This run uses the ASAP7 PDK with modified .lib files. The gates' delay, capacitance and power values were changed, so the results differ from those of the original ASAP7. The other PDK files (.lef, .gds, wire RC) are unchanged.

--- src/rtl/round_key_loader.sv ---
// Round key loader: collects 24 round keys of 48 bits from the key-expansion
// unit into a packed bank. It then serves that bank to a consumer as four groups
// of six keys. The consumer advances through the groups with a step pulse.
//
// Handshake on the key input: a key is transferred on a rising edge where
// key_valid and key_ready are both 1. key_ready depends only on the state and
// on rst, never on key_valid. The producer may hold or change key_in freely
// while key_ready is 0.
module round_key_loader (
    input  logic           clk,
    input  logic           rst,
    input  logic [47:0]    key_in,
    input  logic           key_valid,
    output logic           key_ready,
    input  logic           step,
    output logic [1151:0]  round_keys,
    output logic [1:0]     count,
    output logic           keys_full,
    output logic           group_done,
    output logic           fsm_state
);

    typedef enum logic {
        LOAD  = 1'b0,
        SERVE = 1'b1
    } state_t;

    state_t      state;
    state_t      next_state;
    logic [4:0]  idx;
    logic        accept;
    logic        last_key;
    logic        last_group;
    logic [10:0] slot_base;

    // Handshake, slot address and next-state decode.
    // key_ready is 0 during reset, so a key cannot be accepted in that cycle.
    always_comb begin
        next_state = state;
        key_ready  = (state == LOAD) && !rst;
        keys_full  = (state == SERVE);
        accept     = key_valid && key_ready;
        last_key   = (idx == 5'd23);
        last_group = (state == SERVE) && step && (count == 2'd3);
        // Key k is stored at the top of the bus, so slot k starts at bit 48*(23-k).
        slot_base  = 11'(5'd23 - idx) * 11'd48;
        case (state)
            LOAD:    if (accept && last_key) next_state = SERVE;
            SERVE:   if (last_group)         next_state = LOAD;
            default: next_state = LOAD;
        endcase
    end

    // Expose the FSM state for observation.
    always_comb begin
        fsm_state = state;
    end

    // State register.
    always_ff @(posedge clk) begin
        if (rst) state <= LOAD;
        else     state <= next_state;
    end

    // Load index and key bank. The bank is not cleared between loads.
    // A new load overwrites the slots in index order.
    always_ff @(posedge clk) begin
        if (rst) begin
            idx        <= 5'd0;
            round_keys <= '0;
        end else if (accept) begin
            round_keys[slot_base +: 48] <= key_in;
            idx <= last_key ? 5'd0 : idx + 5'd1;
        end
    end

    // Group counter and end-of-bank pulse. Steps in LOAD are ignored.
    always_ff @(posedge clk) begin
        if (rst) begin
            count      <= 2'd0;
            group_done <= 1'b0;
        end else begin
            group_done <= last_group;
            if (state == SERVE && step) begin
                count <= (count == 2'd3) ? 2'd0 : count + 2'd1;
            end
        end
    end

endmodule

--- config.mk ---
export PLATFORM = asap7
export DESIGN_NAME = round_key_loader
export DESIGN_NICKNAME = d
export VERILOG_FILES = /design/src/rtl/round_key_loader.sv
export SDC_FILE = /design/constraint.sdc
export NUM_CORES = 2
export LEC_CHECK = 0
export CORE_MARGIN = 1
export CORE_UTILIZATION = 30
export CORNER = WC
export CTS_CLUSTER_DIAMETER = 40
export DETAILED_ROUTE_END_ITERATION = 6
export DONT_BUFFER_PORTS = 1
export GPL_TIMING_DRIVEN = 0
export PLACE_DENSITY_LB_ADDON = 0.08
export SYNTH_ARGS = -nofsm -noshare
export SYNTH_HDL_FRONTEND = slang
export SYNTH_SLANG_ARGS = --single-unit
export WC_NLDM_LIB_FILES = /design/modified/asap7sc7p5t_AO_RVT_SS_nldm_211120.lib /design/modified/asap7sc7p5t_INVBUF_RVT_SS_nldm_220122.lib /design/modified/asap7sc7p5t_OA_RVT_SS_nldm_211120.lib /design/modified/asap7sc7p5t_SIMPLE_RVT_SS_nldm_211120.lib /design/modified/asap7sc7p5t_SEQ_RVT_SS_nldm_220123.lib
--- constraint.sdc ---
# times in ps, capacitances in fF
create_clock -name clk -period 800 [get_ports clk]
set_clock_uncertainty 20 [all_clocks]
set_input_delay 40 -clock clk [delete_from_list [all_inputs] [get_ports clk]]
set_output_delay 40 -clock clk [all_outputs]
set_load 0.5 [all_outputs]
--- asap7_excerpts/config.mk ---
# Some lines of asap7/config.mk
# A value set with ?= is a default, which the design's own settings replace.
export DONT_USE_CELLS          = *x1p*_ASAP7* *xp*_ASAP7*
export DONT_USE_CELLS          += SDF* ICG*
export PLACE_DENSITY ?= 0.60
export MIN_ROUTING_LAYER       ?= M2
export MIN_CLK_ROUTING_LAYER   ?= M4
export MAX_ROUTING_LAYER       ?= M7
--- asap7_excerpts/tech.lef ---
# Some lines of asap7/lef/asap7_tech_1x_201209.lef
LAYER M2
  TYPE ROUTING ;
  DIRECTION HORIZONTAL ;
  WIDTH 0.018 ;
  PITCH 0.045 0.036 ;
END M2
LAYER M3
  TYPE ROUTING ;
  DIRECTION VERTICAL ;
  PITCH 0.036 ;
  WIDTH 0.018 ;
END M3
LAYER M4
  TYPE ROUTING ;
  DIRECTION HORIZONTAL ;
  PITCH 0.048 ;
  WIDTH 0.024 ;
END M4
LAYER M5
  TYPE ROUTING ;
  DIRECTION VERTICAL ;
  PITCH 0.048 ;
  WIDTH 0.024 ;
END M5
LAYER M6
  TYPE ROUTING ;
  DIRECTION HORIZONTAL ;
  PITCH 0.064 ;
  WIDTH 0.032 ;
END M6
LAYER M7
  TYPE ROUTING ;
  DIRECTION VERTICAL ;
  PITCH 0.064 ;
  WIDTH 0.032 ;
  TYPE ROUTING ;
  DIRECTION VERTICAL ;
END M7
# Some lines of asap7/lef/asap7sc7p5t_28_R_1x_220121a.lef
SITE asap7sc7p5t
  CLASS CORE ;
  SIZE 0.054 BY 0.270 ;
END asap7sc7p5t
--- asap7_excerpts/setRC.tcl ---
# Some lines of asap7/setRC.tcl
# Resistance in kohm and capacitance in fF, per um of wire. Final timing uses extracted values instead.
set_layer_rc -layer M2 -resistance 4.62311E-02 -capacitance 1.84542E-01
set_layer_rc -layer M3 -resistance 3.63251E-02 -capacitance 1.53955E-01
set_layer_rc -layer M4 -resistance 2.03083E-02 -capacitance 1.89434E-01
set_layer_rc -layer M5 -resistance 1.93005E-02 -capacitance 1.71593E-01
set_layer_rc -layer M6 -resistance 1.18619E-02 -capacitance 1.76146E-01
set_layer_rc -layer M7 -resistance 1.25311E-02 -capacitance 1.47030E-01
set_wire_rc -signal -resistance 3.23151E-02 -capacitance 1.73323E-01
set_wire_rc -clock -resistance 5.13971E-02 -capacitance 1.44549E-01
--- asap7_excerpts/modified/cells.lib ---
/* modified .lib: these are not the original PDK's values */
/* Excerpt of the modified library that the flow read. Cells: for some kinds of gate, the type with
   the most total area after synthesis. Some cells of the worst setup path after synthesis are
   included. Some of that path's arcs have their delay table, with only the index points near the
   path's slews and loads. Where several tables fit an arc's edges, the slowest sets its delay;
   tables that set no delay on this path are left out. The other tables are samples, cut to their
   first index points. All files have the units and conditions of the first. Other cells, attributes
   and tables are omitted. */
/* /design/modified/asap7sc7p5t_AO_RVT_SS_nldm_211120.lib (modified) */
library (asap7sc7p5t_AO_RVT_SS_nldm_211120) {
  delay_model : table_lookup;
  capacitive_load_unit (1,ff);
  leakage_power_unit : "1pW";
  time_unit : "1ps";
  voltage_unit : "1V";
  nom_voltage : 0.63;
  lu_table_template (delay_template_7x7_x1) {
    variable_1 : input_net_transition;
    variable_2 : total_output_net_capacitance;
  }
  power_lut_template (power_template_7x7_x1) {
    variable_1 : input_transition_time;
    variable_2 : total_output_net_capacitance;
  }
  cell (AO21x1_ASAP7_75t_R) {
    area : 0.08748;
    leakage_power () {
      value : 749.918;
    }
    pin (Y) {
      direction : output;
      function : "(A1 * A2) + (B)";
      timing () {
        related_pin : "A1";
        timing_sense : positive_unate;
        timing_type : combinational;
        cell_rise (delay_template_7x7_x1) {
          index_1 ("5, 10");
          index_2 ("0.72, 1.44, 2.88");
          values ( \
            "13.2464, 16.0652, 21.2584", \
            "13.9243, 16.7447, 21.9372" \
          );
        }
      }
      internal_power () {
        related_pin : "B";
        when : "(!A1 * !A2)";
        rise_power (power_template_7x7_x1) {
          index_1 ("5, 10");
          index_2 ("0.72, 1.44");
          values ( \
            "0.0743107, 0.0767484", \
            "0.0721581, 0.0746902" \
          );
        }
      }
    }
    pin (A1) {
      direction : input;
      capacitance : 0.643132;
    }
    pin (A2) {
      direction : input;
      capacitance : 0.660315;
    }
    pin (B) {
      direction : input;
      capacitance : 0.661426;
    }
  }
}
/* /design/modified/asap7sc7p5t_INVBUF_RVT_SS_nldm_220122.lib (modified) */
library (asap7sc7p5t_INVBUF_RVT_SS_nldm_211120) {
  lu_table_template (delay_template_7x7_x1) {
    variable_1 : input_net_transition;
    variable_2 : total_output_net_capacitance;
  }
  cell (BUFx2_ASAP7_75t_R) {
    area : 0.0729;
    leakage_power () {
      value : 1376.71;
    }
    pin (Y) {
      direction : output;
      function : "A";
      timing () {
        related_pin : "A";
        timing_sense : positive_unate;
        timing_type : combinational;
        cell_fall (delay_template_7x7_x1) {
          index_1 ("10, 20, 40");
          index_2 ("2.88, 5.76, 11.52, 23.04");
          values ( \
            "28.8782, 35.6024, 47.9074, 71.7889", \
            "31.9659, 38.6811, 51.0078, 74.9141", \
            "37.9487, 44.6372, 56.836, 80.6864" \
          );
        }
      }
    }
    pin (A) {
      direction : input;
      capacitance : 0.42546;
    }
  }
  cell (INVx1_ASAP7_75t_R) {
    area : 0.04374;
    leakage_power () {
      value : 275.792;
    }
    pin (Y) {
      direction : output;
      function : "!A";
      timing () {
        related_pin : "A";
        timing_sense : negative_unate;
        timing_type : combinational;
        cell_rise (delay_template_7x7_x1) {
          index_1 ("5, 10");
          index_2 ("0.72, 1.44, 2.88");
          values ( \
            "8.04818, 11.8449, 19.3417", \
            "9.48146, 13.3043, 20.8098" \
          );
        }
      }
    }
    pin (A) {
      direction : input;
      capacitance : 0.694519;
    }
  }
}
/* /design/modified/asap7sc7p5t_OA_RVT_SS_nldm_211120.lib (modified) */
library (asap7sc7p5t_OA_RVT_SS_nldm_211120) {
  lu_table_template (delay_template_7x7_x1) {
    variable_1 : input_net_transition;
    variable_2 : total_output_net_capacitance;
  }
  power_lut_template (power_template_7x7_x1) {
    variable_1 : input_transition_time;
    variable_2 : total_output_net_capacitance;
  }
  cell (OA211x2_ASAP7_75t_R) {
    area : 0.11664;
    leakage_power () {
      value : 1795.78;
    }
    pin (Y) {
      direction : output;
      function : "(A1 * B * C) + (A2 * B * C)";
      timing () {
        related_pin : "B";
        timing_sense : positive_unate;
        timing_type : combinational;
        when : "(A1 * !A2 * C)";
        cell_rise (delay_template_7x7_x1) {
          index_1 ("20, 40");
          index_2 ("1.44, 2.88");
          values ( \
            "27.886, 32.1212", \
            "31.2552, 35.4774" \
          );
        }
      }
      internal_power () {
        related_pin : "C";
        when : "(!A1 * A2 * B)";
        rise_power (power_template_7x7_x1) {
          index_1 ("5, 10");
          index_2 ("1.44, 2.88");
          values ( \
            "0.106711, 0.109507", \
            "0.106209, 0.109014" \
          );
        }
      }
    }
    pin (A1) {
      direction : input;
      capacitance : 0.511345;
    }
    pin (A2) {
      direction : input;
      capacitance : 0.543985;
    }
    pin (B) {
      direction : input;
      capacitance : 0.412384;
    }
    pin (C) {
      direction : input;
      capacitance : 0.423926;
    }
  }
}
/* /design/modified/asap7sc7p5t_SIMPLE_RVT_SS_nldm_211120.lib (modified) */
library (asap7sc7p5t_SIMPLE_RVT_SS_nldm_211120) {
  lu_table_template (delay_template_7x7_x1) {
    variable_1 : input_net_transition;
    variable_2 : total_output_net_capacitance;
  }
  cell (AND2x2_ASAP7_75t_R) {
    area : 0.08748;
    leakage_power () {
      value : 1603.51;
    }
    pin (Y) {
      direction : output;
      function : "(A * B)";
      timing () {
        related_pin : "A";
        timing_sense : positive_unate;
        timing_type : combinational;
        cell_rise (delay_template_7x7_x1) {
          index_1 ("5, 10");
          index_2 ("1.44, 2.88");
          values ( \
            "24.0819, 28.9105", \
            "25.2954, 30.1217" \
          );
        }
      }
    }
    pin (A) {
      direction : input;
      capacitance : 0.51462;
    }
    pin (B) {
      direction : input;
      capacitance : 0.563946;
    }
  }
  cell (NAND2x1_ASAP7_75t_R) {
    area : 0.08748;
    leakage_power () {
      value : 581.343;
    }
    pin (Y) {
      direction : output;
      function : "(!A) + (!B)";
      timing () {
        related_pin : "B";
        timing_sense : negative_unate;
        timing_type : combinational;
        cell_rise (delay_template_7x7_x1) {
          index_1 ("20, 40, 80, 160");
          index_2 ("0.72, 1.44");
          values ( \
            "18.2499, 23.2125", \
            "24.0297, 30.5632", \
            "32.004, 40.8847", \
            "42.9228, 55.1987" \
          );
        }
      }
    }
    pin (A) {
      direction : input;
      capacitance : 1.16537;
    }
    pin (B) {
      direction : input;
      capacitance : 1.1648;
    }
  }
  cell (NOR2x1_ASAP7_75t_R) {
    area : 0.08748;
    leakage_power () {
      value : 1027.92;
    }
    pin (Y) {
      direction : output;
      function : "(!A * !B)";
      timing () {
        related_pin : "A";
        timing_sense : negative_unate;
        timing_type : combinational;
        cell_rise (delay_template_7x7_x1) {
          index_1 ("5, 10, 20");
          index_2 ("0.72, 1.44");
          values ( \
            "13.6658, 18.2229", \
            "15.2653, 19.8562", \
            "18.0342, 22.6594" \
          );
        }
      }
    }
    pin (A) {
      direction : input;
      capacitance : 1.11884;
    }
    pin (B) {
      direction : input;
      capacitance : 1.13723;
    }
  }
  cell (OR2x2_ASAP7_75t_R) {
    area : 0.08748;
    leakage_power () {
      value : 693.698;
    }
    pin (Y) {
      direction : output;
      function : "(A) + (B)";
    }
    pin (A) {
      direction : input;
      capacitance : 0.586562;
    }
    pin (B) {
      direction : input;
      capacitance : 0.603658;
    }
  }
  cell (OR5x1_ASAP7_75t_R) {
    area : 0.11664;
    pin (Y) {
      direction : output;
      function : "(A) + (B) + (C) + (D) + (E)";
      timing () {
        related_pin : "E";
        timing_sense : positive_unate;
        timing_type : combinational;
        cell_fall (delay_template_7x7_x1) {
          index_1 ("20, 40, 80");
          index_2 ("0.72, 1.44");
          values ( \
            "70.0277, 76.755", \
            "72.9569, 79.6806", \
            "77.8741, 84.5723" \
          );
        }
      }
    }
    pin (A) {
      direction : input;
      capacitance : 0.598992;
    }
    pin (B) {
      direction : input;
      capacitance : 0.539076;
    }
    pin (C) {
      direction : input;
      capacitance : 0.537161;
    }
    pin (D) {
      direction : input;
      capacitance : 0.538748;
    }
    pin (E) {
      direction : input;
      capacitance : 0.584871;
    }
  }
  cell (XNOR2x2_ASAP7_75t_R) {
    area : 0.16038;
    leakage_power () {
      value : 2328.77;
    }
    pin (Y) {
      direction : output;
      function : "(A * B) + (!A * !B)";
      timing () {
        related_pin : "A";
        timing_sense : positive_unate;
        timing_type : combinational;
        when : "B";
        cell_rise (delay_template_7x7_x1) {
          index_1 ("5, 10, 20");
          index_2 ("1.44, 2.88");
          values ( \
            "28.0365, 33.2107", \
            "29.2001, 34.376", \
            "31.4933, 36.6598" \
          );
        }
      }
    }
    pin (A) {
      direction : input;
      capacitance : 0.866103;
    }
    pin (B) {
      direction : input;
      capacitance : 0.824439;
    }
  }
}
/* /design/modified/asap7sc7p5t_SEQ_RVT_SS_nldm_220123.lib (modified) */
library (asap7sc7p5t_SEQ_RVT_SS_nldm_220123) {
  lu_table_template (delay_template_7x7) {
    variable_1 : input_net_transition;
    variable_2 : total_output_net_capacitance;
  }
  power_lut_template (passive_power_template_7x1) {
    variable_1 : input_transition_time;
  }
  cell (DFFHQNx1_ASAP7_75t_R) {
    area : 0.2916;
    leakage_power () {
      value : 2109.32;
    }
    pin (QN) {
      direction : output;
      function : "IQN";
      timing () {
        related_pin : "CLK";
        timing_sense : non_unate;
        timing_type : rising_edge;
        cell_rise (delay_template_7x7) {
          index_1 ("5, 10");
          index_2 ("1.44, 2.88, 5.76");
          values ( \
            "46.6862, 54.3185, 67.1964", \
            "47.7853, 55.4212, 68.2968" \
          );
        }
      }
    }
    pin (CLK) {
      direction : input;
      capacitance : 0.446638;
      internal_power () {
        when : "(!D * !QN)";
        fall_power (passive_power_template_7x1) {
          index_1 ("5, 10");
          values ( \
            "0.419711, 0.417755" \
          );
        }
      }
    }
    pin (D) {
      direction : input;
      capacitance : 0.524726;
    }
    ff (IQN,IQNN) {
      clocked_on : "CLK";
      next_state : "!D";
    }
  }
}
Results with the modified .lib:
==> Word-level counts from Yosys, hierarchy flattened <==
Index checks and enable logic that the tools add are counted.
{ "word_totals": {"register_bits": 1161} }
{ "op_classes": {"addsub": 4, "mul": 1, "n_eq_ne": 2, "shift": 2, "n_mux": 6, "bitwise_logic": 1, "reduce_logical": 6} }
{ "op_table": {"columns": ["cell", "count"], "rows": [
  ["bitwise mux 1152 bit", 1],
  ["variable shift 48 x 13 -> 1152 bit (first input constant)", 1],
  ["variable part select 48 x 13 -> 1152 bit", 1],
  ["negation 11 -> 13 bit", 1],
  ["multiplier 11 x 2 -> 7 bit (second input constant)", 1],
  ["subtractor 5 x 5 -> 6 bit (first input constant)", 1],
  ["adder 5 x 1 -> 5 bit (second input constant)", 1],
  ["== test 5 bit (second input constant)", 1],
  ["logical AND 1 bit", 5],
  ["two-way mux 5 bit", 1],
  ["adder 2 x 1 -> 2 bit (second input constant)", 1],
  ["== test 2 bit (second input constant)", 1],
  ["two-way mux 1 bit", 2],
  ["two-way mux 2 bit", 1],
  ["case mux 1 bit (2 select lines)", 1],
  ["zero test 1 bit", 1],
  ["inverter 1 bit", 1]
]} }

==> Longest topological paths before layout <==
{ "logic_depth": {"depth_word": 6, "depth_mapped": 10, "depth_no_buf": 6} }

==> Least setup slack after synthesis <==
OpenSTA, ideal clock, no wires.
{ "synth_timing": {"path_type": "register to register", "from": "reg idx[1]", "to": "reg round_keys[691]", "setup_time_ps": 16.8, "arrival_ps": 359.9, "required_ps": 763.2, "setup_slack_ps": 403.3, "path_stages_with_launch": 9, "cell_sequence": "DFFHQNx1 > BUFx4f > BUFx2 > NAND2x1 > OR5x1 > BUFx3 > BUFx2 > NAND2x1 > OA211x2"} }
{ "synth_via": {"elab_chain_cells": 5, "elab_cells_between_ends": 6} }
{ "synth_lines": {"columns": ["item", "line", "source"], "rows": [
  ["start: declaration", "30", "logic [4:0] idx;"],
  ["start signal: assignment", "73", "idx <= last_key ? 5'd0 : idx + 5'd1;"],
  ["subtractor 5 x 5 -> 6 bit *", "46", "slot_base = 11'(5'd23 - idx) * 11'd48;"],
  ["multiplier 11 x 2 -> 7 bit *", "46", null],
  ["negation 11 -> 13 bit *", "72", "round_keys[slot_base +: 48] <= key_in;"],
  ["variable part select 48 x 13 -> 1152 bit / variable shift 48 x 13 -> 1152 bit (equally long branches)", "72", null],
  ["bitwise mux 1152 bit *", "72", null],
  ["end signal: indexed assignment", "72", null],
  ["end: declaration", "16", "output logic [1151:0] round_keys,"]
]} }
Every way passes the cells marked *; elsewhere a longest branch is shown, timed or not.
A chain may end at the register's enable or synchronous reset.

==> Worst setup path in the final report <==
{ "layout_timing": {"from": "reg idx[0]", "to": "reg round_keys[696]"} }
The elaborated chain is that of the path after synthesis.

==> Cells and area after synthesis, for the excerpt's cell types <==
{ "synth_cell_usage": {"columns": ["lib_cell", "count", "total_area_um2"], "rows": [
  ["DFFHQNx1", 1161, 338.548],
  ["OA211x2", 921, 107.425],
  ["AO21x1", 618, 54.063],
  ["INVx1", 1189, 52.007],
  ["BUFx2", 445, 32.440],
  ["NAND2x1", 350, 30.618],
  ["OR2x2", 161, 14.084],
  ["AND2x2", 124, 10.848],
  ["NOR2x1", 31, 2.712],
  ["XNOR2x2", 4, 0.642],
  ["OR5x1", 5, 0.583],
  ["types not in the excerpt (25)", 614, 66.120],
  ["all cells", 5623, 710.090]
]} }

==> Slew, load and delay along the worst setup path after synthesis <==
OpenSTA, ideal clock, no wires.
{ "synth_path_start": {"path_type": "register to register", "launch_clk_at_ps": 0.0} }
{ "synth_arcs": {"columns": ["lib_cell", "arc", "edge_in_out", "in_slew_ps", "output_load_fF", "arc_delay_ps"], "rows": [
  ["DFFHQNx1", "CLK->QN", "rise->rise", 0.0, 2.64, 52.0],
  ["BUFx4f", "A->Y", "rise->rise", 33.9, 7.39, 35.2],
  ["BUFx2", "A->Y", "rise->rise", 27.5, 6.02, 41.0],
  ["NAND2x1", "A->Y", "rise->fall", 41.0, 2.28, 27.9],
  ["OR5x1", "E->Y", "fall->fall", 31.4, 0.49, 69.6],
  ["BUFx3", "A->Y", "fall->fall", 22.4, 6.73, 35.4],
  ["BUFx2", "A->Y", "fall->fall", 25.1, 10.41, 50.1],
  ["NAND2x1", "B->Y", "fall->rise", 49.2, 0.41, 22.8],
  ["OA211x2", "B->Y", "rise->rise", 24.3, 0.52, 25.9]
]} }
{ "synth_capture": {"arrival_ps": 359.9, "required_ps": 763.2, "setup_slack_ps": 403.3} }

Results with the modified .lib:
==> flow_summary.ini <==
[status]
run_status = completed

[critical_path]
required_ps = 874
cp.arrival_ps = 643
worst-path-max-fanout = 10
r2r_slack_ps = 231
critPathCaptureType = flip-flop
cp-start-kind = flip-flop
r2r-start = idx[0]
rr_endpoint = round_keys[696]
reg2regPathDepth = 9
worstSetupPathType = reg -> reg

[sta]
fin_ws_ps = 231.2
period_share_pct = 71.10
slew_headroom_pct = 26.09
finalCriticalPeriod_ps = 568.8
rsz0062_at_grt = false
finalMaxSlewViolations = 0
setup_viol = 0
max_freq_mhz = 1758
hold_violations = 0
tns_ps = 0
worstMarginPinSlew_ps = 236.5

[synth]
syn-num-nets = 5675
yosys.area_share.xor_xnor_pct = 0.1355
synth_seq_cells = 1161
async_flop_share_pct = 0
syn-cell-area_um2 = 710.1
synth_cell_types = 36
yosys.area_share.simple_pct = 10.53
synth_fa_ha_area_share_pct = 0
synth_cells = 5623
synth_compound_area_share_pct = 28.52
synthFlopType = DFFHQNx1
seq_area_frac_synth_pct = 47.68
syn_area_per_cell_um2 = 0.1263
synth-warning-count = 1
synth_comb_area_leader = compound AO/OA/AOI/OAI gates

[finish]
mostFrequentLayoutCells = INVx1 (1189), DFFHQNx1 (1161), OA211x2 (921)
area_growth_pct = 10.01
utilization_pct = 33.26
regArea_um2 = 338.5
drive_gt1_share_pct = 37.01
nNetsFinal = 5951
fin_cells = 6412
layout_commonest_cell = INVx1
num-fill-cells = 11223
multi_input_area_um2 = 278.2
design_area_um2 = 781.1
antenna_cells = 0

[clock_network]
cts_max_level = 3
cts_resized = 0
cts_setup_buffers = 0
path_clk_slew_ps = 19
clk_path_buf_depth = 3
cts.sinks = 1161
root_buffer = BUFx16f
cts_tree = done
clock_latency_ps = 113
cts_buffers = 83

[die]
die_h_um = 50.65
dieArea_um2 = 2566
dieWidth_um = 50.65
core_region_area_um2 = 2349
rows = 179
start_util_pct = 30.23
ios = 1210

[route]
via_count = 59441
routedWlPerCell_um = 5.894
first_pass_iters = 4
vias_per_cell = 9.270
drt-initial-drc-count = 1447
ant_nets = 0
drc = 0
routed_wl_mm = 37.79

[hold_path]
hold_end = round_keys[239]
holdPathStages = 3
min_path_type = in -> reg
min-delay-start = key_in[15]

[grt]
grt_overflow = 0
grtUsageTotal_pct = 16.76
grt_max_degree = 20
grt_pass1_wl_mm = 46.45
first_global_vias = 45975

[placement]
place.gp.congestion = 0.6125
pre_cts_slack_ps = 237.3
post-dp-hpwl_mm = 27.78
place_inst = 6071
io_buffer_count = 0
post_dp_cell_area_um2 = 723.2

[job]
maxCapViolations = 0

[power]
p_leak_uw = 7.244
vdd_drop_max_v = 0.003256
power-per-cell-area_nw_per_um2 = 4185
==> through the flow <==
step	hold slack (ps)	total power [uW]
floorplan	25.53	1465
global placement	26.92	1575
detailed placement	26.92	1575
CTS	0.03016	3267
global route	6.625	3315
finish	11.18	3269
==> worst max-delay path, stage by stage, from the launching register on <==
cell and delay (ps):
DFFHQNx1 46, BUFx4f 31, INVx1 35, BUFx3 47
BUFx2 60, AO21x1 52, AO22x1 109, AND2x2 56
INVx1 57, OAI21x1 24
==> power by group <==
| part | switching, uW | leakage, uW | total [uW] | internal (uW) |
|---|---|---|---|---|
| combinational | 211 | 4.61 | 280 | 63.9 |
| clock | 547 | 0.681 | 1710 | 1160 |
| sequential | 2.71 | 1.95 | 1280 | 1280 |
| total | 761 | 7.24 | 3270 | 2500 |
==> layer usage <==
metal | GRT usage, % | up-vias | routed length [um]
M7 | 0.2432 | - | 64
M6 | 0.8275 | 16 | 214
M5 | 4.325 | 56 | 1703
M4 | 9.157 | 1093 | 4961
M3 | 31.86 | 5070 | 16720
M2 | 36.52 | 34230 | 14130
M1 | - | 18976 | -
==> Yosys cell counts, types with 2 or more instances <==
master | n | area share [%]
OA21x2 | 111 | 1.6
OAI22x1 | 12 | 0.25
AND4x1 | 9 | 0.13
AND3x1 | 61 | 0.75
AOI22x1 | 4 | 0.082
AOI221x1 | 2 | 0.057
NAND2x1 | 350 | 4.3
OR3x1 | 85 | 1.0
NOR2x2 | 5 | 0.10
BUFx3 | 68 | 0.84
XOR2x2 | 2 | 0.045
AOI21x1 | 46 | 0.76
BUFx4f | 5 | 0.082
OAI21x1 | 55 | 0.90
OR4x1 | 6 | 0.086
AOI211x1 | 6 | 0.15
OR2x2 | 161 | 2.0
OA211x2 | 921 | 15
AO22x1 | 48 | 0.89
AO21x1 | 618 | 7.6
BUFx2 | 445 | 4.6
BUFx6f | 13 | 0.27
INVx2 | 2 | 0.016
NOR2x1 | 31 | 0.38
AO32x1 | 67 | 1.1
XNOR2x2 | 4 | 0.090
OR5x1 | 5 | 0.082
AND2x2 | 124 | 1.5
DFFHQNx1 | 1161 | 48
INVx1 | 1189 | 7.3
NOR3x1 | 2 | 0.045
==> repair_timing <==
item / in CTS / in global routing
endpoints found under the setup margin: 0 / 0
hold endpoints to repair: 564 / 0
hold buffers: 191 / 0
==> logic make-up after synthesis <==
logic type	after synthesis
XOR/XNOR	6
AO/OA/AOI/OAI	1890
flip-flops	1161
AND/OR/NAND/NOR	842
buffers and inverters	1724
==> final cells by class <==
| class | instances | share of cell area [%] |
|---|---|---|
| buffer | 532 | 5.265 |
| inverter | 1192 | 6.684 |
| sequential | 1161 | 43.34 |
| clock inverter | 32 | 0.3938 |
| clock buffer | 118 | 5.247 |
| multi-input combinational | 2738 | 35.61 |
| tap | 448 | 1.672 |
| timing repair buffer | 191 | 1.783 |
==> how the worst max path moves through the flow <==
stage	to	cells after the start	slack (ps)	startpoint
finish	round_keys[696]	9	231	idx[0]
floorplan	round_keys[691]	8	403	idx[1]
global placement	round_keys[696]	9	237	idx[0]
global route	round_keys[312]	9	220	idx[0]
detailed placement	round_keys[696]	9	237	idx[0]
CTS	round_keys[952]	9	233	idx[0]
==> registers in the layout (all words and copies together) (netlist names) <==
register,flops
round_keys,1152
idx,5
count,2
fsm_state,1
group_done,1
No activity file was read; power rests on OpenSTA's default activity.
